<file path="src/rtl/prog_loader.sv">
// Streaming program loader: parses 0x55 / LEN_HI / LEN_LO / payload / checksum
// frames from the UART byte stream and writes the payload into program memory.
//
// state  | meaning
// IDLE   | waiting for the 0x55 magic byte, CPU free to run
// LEN_HI | magic seen, next byte is the length high byte
// LEN_LO | next byte is the length low byte
// DATA   | payload bytes, one memory write each
// CSUM   | next byte is the checksum
module prog_loader #(
    parameter int addr_width = 8,
    parameter int TIMEOUT    = 12000000
) (
    input  logic                  clk,
    input  logic                  rst_n,
    input  logic [7:0]            rx_data,
    input  logic                  rx_valid,
    output logic [addr_width-1:0] mem_addr,
    output logic [7:0]            mem_din,
    output logic                  mem_we,
    output logic                  cpu_hold,
    output logic                  done,
    output logic                  err
);

    typedef enum logic [2:0] {
        IDLE   = 3'd0,
        LEN_HI = 3'd1,
        LEN_LO = 3'd2,
        DATA   = 3'd3,
        CSUM   = 3'd4
    } state_t;

    localparam logic [7:0]  MAGIC    = 8'h55;
    localparam logic [31:0] TMR_LOAD = 32'(TIMEOUT);

    state_t                r_state;
    logic [7:0]            r_len_hi;
    logic [addr_width-1:0] r_len;
    logic [addr_width-1:0] r_addr;
    logic [7:0]            r_sum;
    logic [31:0]           r_tmr;
    logic [addr_width-1:0] r_mem_addr;
    logic [7:0]            r_mem_din;
    logic                  r_mem_we;
    logic                  r_cpu_hold;
    logic                  r_done;
    logic                  r_err;

    logic [15:0]           w_len_full;
    logic [7:0]            w_csum;
    logic                  w_unused_len;

    assign w_len_full   = {r_len_hi, rx_data};
    assign w_csum       = r_sum + rx_data;
    // Length bits above addr_width are deliberately discarded.
    assign w_unused_len = ^w_len_full;

    always_ff @(posedge clk) begin
        if (!rst_n) begin
            r_state    <= IDLE;
            r_len_hi   <= 8'h00;
            r_len      <= '0;
            r_addr     <= '0;
            r_sum      <= 8'h00;
            r_tmr      <= 32'd0;
            r_mem_addr <= '0;
            r_mem_din  <= 8'h00;
            r_mem_we   <= 1'b0;
            r_cpu_hold <= 1'b0;
            r_done     <= 1'b0;
            r_err      <= 1'b0;
        end else begin
            r_mem_we <= 1'b0;
            if (rx_valid) begin
                r_tmr <= TMR_LOAD;
                case (r_state)
                    IDLE: begin
                        if (rx_data == MAGIC) begin
                            r_state    <= LEN_HI;
                            r_done     <= 1'b0;
                            r_err      <= 1'b0;
                            r_sum      <= 8'h00;
                            r_addr     <= '0;
                            r_cpu_hold <= 1'b1;
                        end
                    end
                    LEN_HI: begin
                        r_len_hi <= rx_data;
                        r_state  <= LEN_LO;
                    end
                    LEN_LO: begin
                        r_len   <= w_len_full[addr_width-1:0];
                        r_state <= DATA;
                    end
                    DATA: begin
                        r_mem_we   <= 1'b1;
                        r_mem_addr <= r_addr;
                        r_mem_din  <= rx_data;
                        r_sum      <= w_csum;
                        r_addr     <= r_addr + 1'b1;
                        if (r_addr == r_len) begin
                            r_state <= CSUM;
                        end
                    end
                    CSUM: begin
                        if (w_csum == 8'h00) begin
                            r_done <= 1'b1;
                        end else begin
                            r_err <= 1'b1;
                        end
                        r_cpu_hold <= 1'b0;
                        r_state    <= IDLE;
                    end
                    default: begin
                        r_state    <= IDLE;
                        r_cpu_hold <= 1'b0;
                    end
                endcase
            end else if (r_state != IDLE) begin
                // Down-counter reloaded on every byte; terminal count aborts the frame.
                if (r_tmr <= 32'd1) begin
                    r_state    <= IDLE;
                    r_err      <= 1'b1;
                    r_cpu_hold <= 1'b0;
                    r_tmr      <= 32'd0;
                end else begin
                    r_tmr <= r_tmr - 32'd1;
                end
            end
        end
    end

    assign mem_addr = r_mem_addr;
    assign mem_din  = r_mem_din;
    assign mem_we   = r_mem_we;
    assign cpu_hold = r_cpu_hold;
    assign done     = r_done;
    assign err      = r_err;

endmodule

</file>
<file path="config.mk">
export PLATFORM = ihp-sg13g2
export DESIGN_NAME = prog_loader
export DESIGN_NICKNAME = d
export VERILOG_FILES = /design/src/rtl/prog_loader.sv
export SDC_FILE = /design/constraint.sdc
export NUM_CORES = 1
export LEC_CHECK = 0
export ABC_AREA = 1
export BUFFER_PORTS_ARGS = -buffer_cell sg13g2_buf_1
export CORE_MARGIN = 20
export CORE_UTILIZATION = 25
export CTS_CLUSTER_DIAMETER = 60
export CTS_CLUSTER_SIZE = 5
export DETAILED_ROUTE_END_ITERATION = 10
export PLACE_DENSITY = 0.38
export SETUP_SLACK_MARGIN = 0.2
export SYNTH_ARGS = -nofsm -noshare
export SYNTH_HDL_FRONTEND = slang
export SYNTH_SLANG_ARGS = --single-unit
</file>
<file path="constraint.sdc">
create_clock -name clk -period 4.7 [get_ports clk]
set_input_delay 0.235 -clock clk [delete_from_list [all_inputs] [get_ports clk]]
set_output_delay 0.235 -clock clk [all_outputs]
set_load 0.005 [all_outputs]
</file>
==> results.md, run 1 <==
* Antenna violations before repair at 0
* Die area at 45200 sq um
* Clock Power Share at 0.330
* PostCTS Resize Cnt at 0
* Horiz. Die Dim at approximately 210 microns
* Vias per inst at 5.43
* Hold endpoint: mem_din[1]
* Clock-pin slew on the worst setup and hold paths at 0.03 ns
* Clock skew at about 0.0033 ns
* Crit-path leading delay family: simple AND/OR/NAND/NOR gates
* CP startpoint kind: flop
* CTS Buf Count at 17
* Register area share after synthesis at 0.520
* Fmax at between 0.5 and 0.6 GHz
* Avg Synthesized Cell Area at roughly 15 sq um
* Int Power at 1.69 mW
* Max-cap violations at 0
* Synth unique cells at 27
* Gpl congestion at about 0.47
* Total Routing Usage GR at 0.0461
* DRC errors left at 0
* Worst path cell trace: nor2_2 -> nand3_1 -> nor2_2 -> inv_2 -> nor3_2 -> nand2_2 -> nor2_2 -> nand2_2 -> nor2b_2 -> nand2_2 -> nor2_2 -> nand3_1 -> or3_1 -> a21oi_1
* Cell Rows at 44
* Net Sw Power at between 0.5 and 0.6 mW
* Worst-Skew Late Latency at roughly 0.30 ns
* Setup TNS at 0 ns
* Largest net degree at the start of global routing at 17
* Maximum root-to-sink buffer count at 2
* Initial drt markers at 93
* Placed Cells at 613
* WL Metal2 at approximately 7.5 mm
* Sw Share at 0.243
* Cells after Synth at ~500
* Area growth from synthesis to layout at 21.2%
* Ports at 31
* Slowest-stage cell, CP: dfrbpq_1
* Final Hold Vio Count at 0
* Leakage at 1250 nW
* Combinational power share at 0.193
* Synth Register Bits at 79
* Fraction of power consumed by sequential logic at 0.477
* Slew Viols, Final at 0
* Crit Path Max Fanout at 6
* R2R cell count at 14
* Failing checks: max-fanout violations
* Hold_buf cts at 0
* Hold Crit Start: rx_data[1]
* Max-fanout violation count at 1
* Pre-Repair DR Iteration Count at 4
* Port Buf Inserts at 30
* RR Startpoint: r_tmr[0]
* Via count at 3425
* WL final at 14.4 mm
* Pwr Density at ~250 nW/um^2
* Global-route wire length before repair at about 23 mm
* Chip height at roughly 210 microns
* Clk sinks at about 80
* Worst path arrival time at between 1.5 and 2 ns
* Slew @ Worst Pin at about 0.39 ns
* WL Metal4 at just over 80 microns
* Worst Path Required at 4.87 ns
* H-tree depth at 4
* Worst hold stages at 3
* CTS root buf: buf_8
* CTS tree: done
* Worst Hold Class: primary input to flop
* # nets final at roughly 640
* Slowest stage delay, CP at approximately 0.19 ns
* Synth Cell Area at around 7400 sq um
* Status: finished with violations
* Post-DR wirelength/cell at roughly 23 microns
* Fraction of layout cells with a size suffix above 1 at 0.0444
* Core area at between 20000 and 30000 sq um
* Reg2Reg Setup Slack at roughly 2.9 ns
* Final period utilization at 0.387
* Most used cell, CP: nor2_2
* Number of global-route vias before repair at roughly 3700
* Critical Path End Type: flop
* Yosys warning total at 1
* Final ANT Viol Nets at 0
* Total gr overflow at 0
* Peak VDD IR at ~6.4 mV
* RR Endpoint: r_tmr[30]
* RSZ-0062 raised after global routing: false
* Post-CTS setup buffer count at 0
* Detailed Place HPWL at ~11 mm
* Fin crit period at roughly 1.8 ns
* CP Buf/Inv Count at 1
* Starting Density at 0.260
* Layout Cells excl Fill at approximately 630
* Number of tapcells at 0
* Crit Path Class: flop to flop
* Antenna diodes at 0
* Ys flop type: dfrbpq_1
* Length of routed Metal3 wiring at 6.80 mm
* Final setup fails at 0
* Max-slew headroom at 0.843
placed cells by master (no fill, tap or decap), types with 13 or more instances in the layout:
master,netlist,routed
nand2_1,64,64
nor3_1,14,14
xnor2_1,14,14
o21ai_1,47,47
nor2_1,42,42
buf_1,19,55
buf_16,0,16
inv_1,67,68
dfrbpq_1,79,79
a21oi_1,79,79
xor2_1,13,13
tiehi,1,79
cells in the mapped netlist (all sizes together), types with 4 or more instances:
cell    instances  area share
a21oi          79       0.096
dfrbpq         79        0.52
inv            68       0.050
nand2          67       0.067
nor2           47       0.048
o21ai          47       0.057
buf            19       0.019
nor3           15       0.019
xnor2          14       0.027
xor2           13       0.025
a22oi          11       0.016
nand3           9       0.011
nand4           6      0.0088
nand2b          5      0.0061
nor4            5      0.0073
nor2b           4      0.0054
cells by family (layout without fill, tap and decap cells):
| logic type | after synthesis | in the layout | synth area share |
|---|---|---|---|
| compound gates | 138 | 138 | 0.171 |
| xor+xnor | 27 | 27 | 0.0526 |
| buf+inv | 87 | 141 | 0.0685 |
| flops | 79 | 79 | 0.520 |
| other cells | 1 | 79 | 0.000975 |
| simple gates | 167 | 167 | 0.187 |
power groups by stage:
stage | sequential, mW | combinational [mW] | clock [mW]
after floorplan | 1.07 | 0.329 | 0
after global placement | 1.08 | 0.436 | 0
after detailed placement | 1.08 | 0.435 | 0
after CTS | 1.07 | 0.437 | 0.759
after global routing | 1.08 | 0.497 | 0.783
final | 1.07 | 0.431 | 0.739
metrics by stage:
step           cell area [sq um]  utilization  setup slack [ns]  hold slack [ns]  total power, mW
5_1_grt                     9030        0.315              2.69            0.172             2.36
2_1_floorplan               8010            -              3.17            0.265             1.39
6_report                    9030        0.315              2.88            0.169             2.24
3_5_place_dp                8270        0.289              2.77            0.288             1.51
3_3_place_gp                8270        0.289              2.77            0.281             1.51
4_1_cts                     9030        0.315              2.86            0.165             2.27
registers in the layout (all words and copies together), names as in the netlist:
register	cells
r_state	3
mem_addr	8
r_sum	8
r_len	8
err	1
r_tmr	32
r_addr	8
mem_din	8
done	1
cpu_hold	1
mem_we	1
how the worst max path moves through the flow:
stage          startpoint        end  slack, ns  cells after the start
3_5_place_dp   rx_data[4]  r_addr[1]       2.77                     10
6_report         r_tmr[0]  r_tmr[30]       2.88                     14
5_1_grt          r_tmr[1]  r_tmr[30]       2.69                     14
4_1_cts          r_tmr[0]  r_tmr[30]       2.86                     14
2_1_floorplan    r_tmr[0]  r_tmr[31]       3.17                     14
3_3_place_gp   rx_data[4]  r_addr[1]       2.77                     10
final cells by class:
| cell class | instances | area, sq um |
|---|---|---|
| tie cells | 79 | 573 |
| repair buffers | 55 | 399 |
| clock inverters | 1 | 5.44 |
| multi-input cells | 332 | 3060 |
| clock buffers | 17 | 749 |
| flip-flops and latches | 79 | 3870 |
| inverters | 68 | 372 |
| fillers | 1946 | 19600 |
worst reg2reg max path, stage by stage, from the launching register on:
cell and delay, ns:
dfrbpq_1 0.19, nor2_2 0.07, nand3_1 0.14, nor2_2 0.08, inv_2 0.04, nor3_2 0.10, nand2_2 0.07, nor2_2 0.10
nand2_2 0.08, nor2b_2 0.15, nand2_2 0.11, nor2_2 0.14, nand3_1 0.16, or3_1 0.17, a21oi_1 0.07
per-layer routing:
layer,part of all wire,vias to the layer above,GRT usage
Metal5,0,-,0
Metal4,0.0058,0,0
Metal3,0.47,17,0.0789
Metal2,0.52,1521,0.109
Metal1,-,1887,-
Note: power is estimated with default switching activity, not from simulation.
==> inputs of run 2 (changes only) <==
--- a/config.mk
+++ b/config.mk
@@ -12,7 +12,7 @@
 export CTS_CLUSTER_DIAMETER = 60
 export CTS_CLUSTER_SIZE = 5
 export DETAILED_ROUTE_END_ITERATION = 10
-export PLACE_DENSITY = 0.38
+export PLACE_DENSITY = 0.39
 export SETUP_SLACK_MARGIN = 0.2
 export SYNTH_ARGS = -nofsm -noshare
 export SYNTH_HDL_FRONTEND = slang
==> constraint.sdc (replaced) <==
create_clock -name clk -period 1.5 [get_ports clk]
set_input_delay 0.075 -clock clk [delete_from_list [all_inputs] [get_ports clk]]
set_output_delay 0.075 -clock clk [all_outputs]
set_load 0.005 [all_outputs]
==> run 2 against run 1 <==
  * The flow finishes with violations (max-fanout violations, negative setup slack)
  * Combinational power grew to 5.1 times the previous value
  * Worst setup slack lost 3.0 ns
  * Routed wire length grew 6.1%
  * Critical endpoint is now r_tmr[19]
  * Clock power grew to 3.1 times the previous value
==> results.md, run 2 (same netlist as run 1, synthesis figures left out) <==
* Int Power at 5.84 mW (+240%)
* Hold Crit Start: rx_data[7]
* Worst-Skew Late Latency at 0.31 ns (about the same)
* Peak VDD IR at 13.6 mV (+110%)
* WHS at 0.0299 ns (-0.139 ns)
* Final ANT Viol Nets at 0 (unchanged)
* Final Instance Area at 10200 sq um (+13%)
* Most frequent cells in the layout: buf_1, tiehi, dfrbpq_1
* Clk sinks at 79 (unchanged)
* Number of global-route vias before repair at 3847 (+3.6%)
* Max-fanout violation count at 1 (unchanged)
* Total gr overflow at 0 (unchanged)
* Maximum root-to-sink buffer count at 2 (unchanged)
* Vias per inst at 5.18 (-4.5%)
* Final Hold Vio Count at 0 (unchanged)
* Crit Path Max Fanout at 4 (-2)
* Final WS setup at -0.0821 ns (-2.96 ns)
* Fmax at 0.632 GHz (+15%)
* Net Sw Power at 2.01 mW (+270%)
* Slew @ Worst Pin at 0.225 ns (-0.168 ns)
* Worst hold stages at 3 (unchanged)
* Antenna violations before repair at 0 (unchanged)
* Commonest non-fill, non-tap cell in the layout: buf_1
* CTS Buf Count at 17 (unchanged)
* Placement Setup Slack at -0.0464 ns (-2.81 ns)
* Max reg flops at 32 (unchanged)
* Area used by multi-input combinational logic at 3310 sq um (+8.4%)
* WL final at 15.3 mm (+6.1%)
* Number of tapcells at 0 (unchanged)
* Critical Path End Type: flop
* Post-DR wirelength/cell at 21.2 microns (-7.3%)
* Clock skew at 0.0204 ns (+0.0171 ns)
* Core area at 28700 sq um (unchanged)
* Port Buf Inserts at 30 (unchanged)
* Worst Hold Class: primary input to flop
* # nets final at 734 (+14%)
* Storage cell area at 3890 sq um (+0.47%)
* Slew Viols, Final at 0 (unchanged)
* RSZ-0062 raised after global routing: true
* DRC errors left at 0 (unchanged)
* Area growth from synthesis to layout at 36.7%
* Combinational power share at 0.281 (+0.088)
* Status: finished with violations
* RR Startpoint: r_tmr[1]
* Worst path arrival time at 1.75 ns (-0.23 ns)
* R2R cell count at 16 (+2)
* Crit Path Class: flop to flop
* RR Endpoint: r_tmr[19]
* Largest net degree at the start of global routing at 17 (unchanged)
* Worst Path Required at 1.67 ns (-3.20 ns)
* CTS root buf: buf_8
* Placed Cells at 662 (+8.0%)
* Leakage at 1200 nW (-4.5%)
* Initial drt markers at 133 (+43%)
* Clock Power Share at 0.293 (-0.037)
* Fin crit period at 1.58 ns (-0.235 ns)
* CTS tree: done
* Largest register by flop count: r_tmr
* Reg2Reg Setup Slack at -0.08 ns (-2.96 ns)
* Horiz. Die Dim at 213 microns (unchanged)
* Global-route wire length before repair at 24.1 mm (+4.3%)
* Chip height at 213 microns (unchanged)
* Max-slew headroom at 0.910 (+0.0670)
* Ports at 31 (unchanged)
* Number of fill cells at 1910 (-1.8%)
* CP startpoint kind: flop
* Cell Rows at 44 (unchanged)
* Hold endpoint: mem_din[7]
* Fraction of power consumed by sequential logic at 0.427 (-0.050)
* Final setup fails at 19 (+19)
* H-tree depth at 4 (unchanged)
* Clock-pin slew on the worst setup and hold paths at 0.03 ns (about the same)
* Worst setup path startpoint: r_tmr[1]
* Detailed Place HPWL at 11.5 mm (+4.2%)
* Failing checks: max-fanout violations, negative setup slack
* Max-cap violations at 0 (unchanged)
* Pre-Repair DR Iteration Count at 4 (unchanged)
* Pwr Density at 771 nW/um^2 (+210%)
* Die area at 45200 sq um (unchanged)
* Via count at 3743 (+9.3%)
* Antenna diodes at 0 (unchanged)
* Final period utilization at 1.05 (+0.668)
* Post-DP Area at 8700 sq um (+5.2%)
* Sw Share at 0.256 (+0.0127)
* Fraction of layout cells with a size suffix above 1 at 0.169 (+0.125)
* Total Routing Usage GR at 0.0470 (+0.000885)
* Starting Density at 0.260 (unchanged)
* Layout Cells excl Fill at 722 (+14%)
* Gpl congestion at 0.464 (-1.1%)
run 2: how the worst max path moves through the flow:
stage / end / depth (start not counted)
2_1_floorplan: r_tmr[31] / 14
3_3_place_gp: r_tmr[2] / 9
3_5_place_dp: r_tmr[30] / 14
4_1_cts: r_tmr[30] / 14
5_1_grt: r_tmr[21] / 15
6_report: r_tmr[19] / 16
run 2: routing by layer:
metal / routed length (microns) / up-vias / share of wire / global-route usage
Metal1: - / 2079 / - / -
Metal2: 8260 / 1628 / 0.54 / 0.111
Metal3: 6870 / 36 / 0.45 / 0.0803
Metal4: 141 / 0 / 0.0092 / 0
Metal5: 0 / - / 0 / 0
run 2: final cells by class:
| cell class | count | share of cell area |
|---|---|---|
| repair buffers | 146 | 0.124 |
| inverters | 68 | 0.0383 |
| clock buffers | 17 | 0.0736 |
| clock inverters | 1 | 0.000535 |
| multi-input cells | 332 | 0.326 |
| tie cells | 79 | 0.0563 |
| flip-flops and latches | 79 | 0.382 |
run 2: per-stage QoR:
stage / utilization / power, mW / TNS, ns
after floorplan: - / 4.38 / -0.0519
after global placement: 0.304 / 4.97 / -0.133
after detailed placement: 0.304 / 4.97 / -0.297
after CTS: 0.343 / 7.67 / -0.0883
after global routing: 0.355 / 8.28 / -4.30
final: 0.355 / 7.85 / -1.08
run 2: worst max-delay path, stage by stage (launching register included):
cell and delay [ns]:
dfrbpq_1 0.18, nor2_2 0.07, nand3_1 0.11, nor2_2 0.08
inv_2 0.04, nor3_2 0.09, nand2_2 0.07, nor2_2 0.08
nand2_2 0.07, nor2b_2 0.11, buf_2 0.12, nand2_2 0.06
nor2_2 0.09, nand2_2 0.06, a22oi_1 0.08, nand2b_1 0.08
a21oi_1 0.05
run 2: what timing repair did:
action | 4_1_cts | 5_1_grt
pin swaps | 18 | 25
resized for setup | 46 | 45
hold endpoints to repair | 1 | 0
setup endpoints to repair | 51 | 51
hold buffers | 1 | 0
setup buffers | 28 | 13
run 2: power groups by stage:
stage	combinational [mW]	clock (mW)	sequential, mW
final	2.20	2.30	3.35
after CTS	1.96	2.36	3.35
after detailed placement	1.60	0	3.37
after global placement	1.61	0	3.36
after floorplan	1.03	0	3.34
after global routing	2.46	2.45	3.37
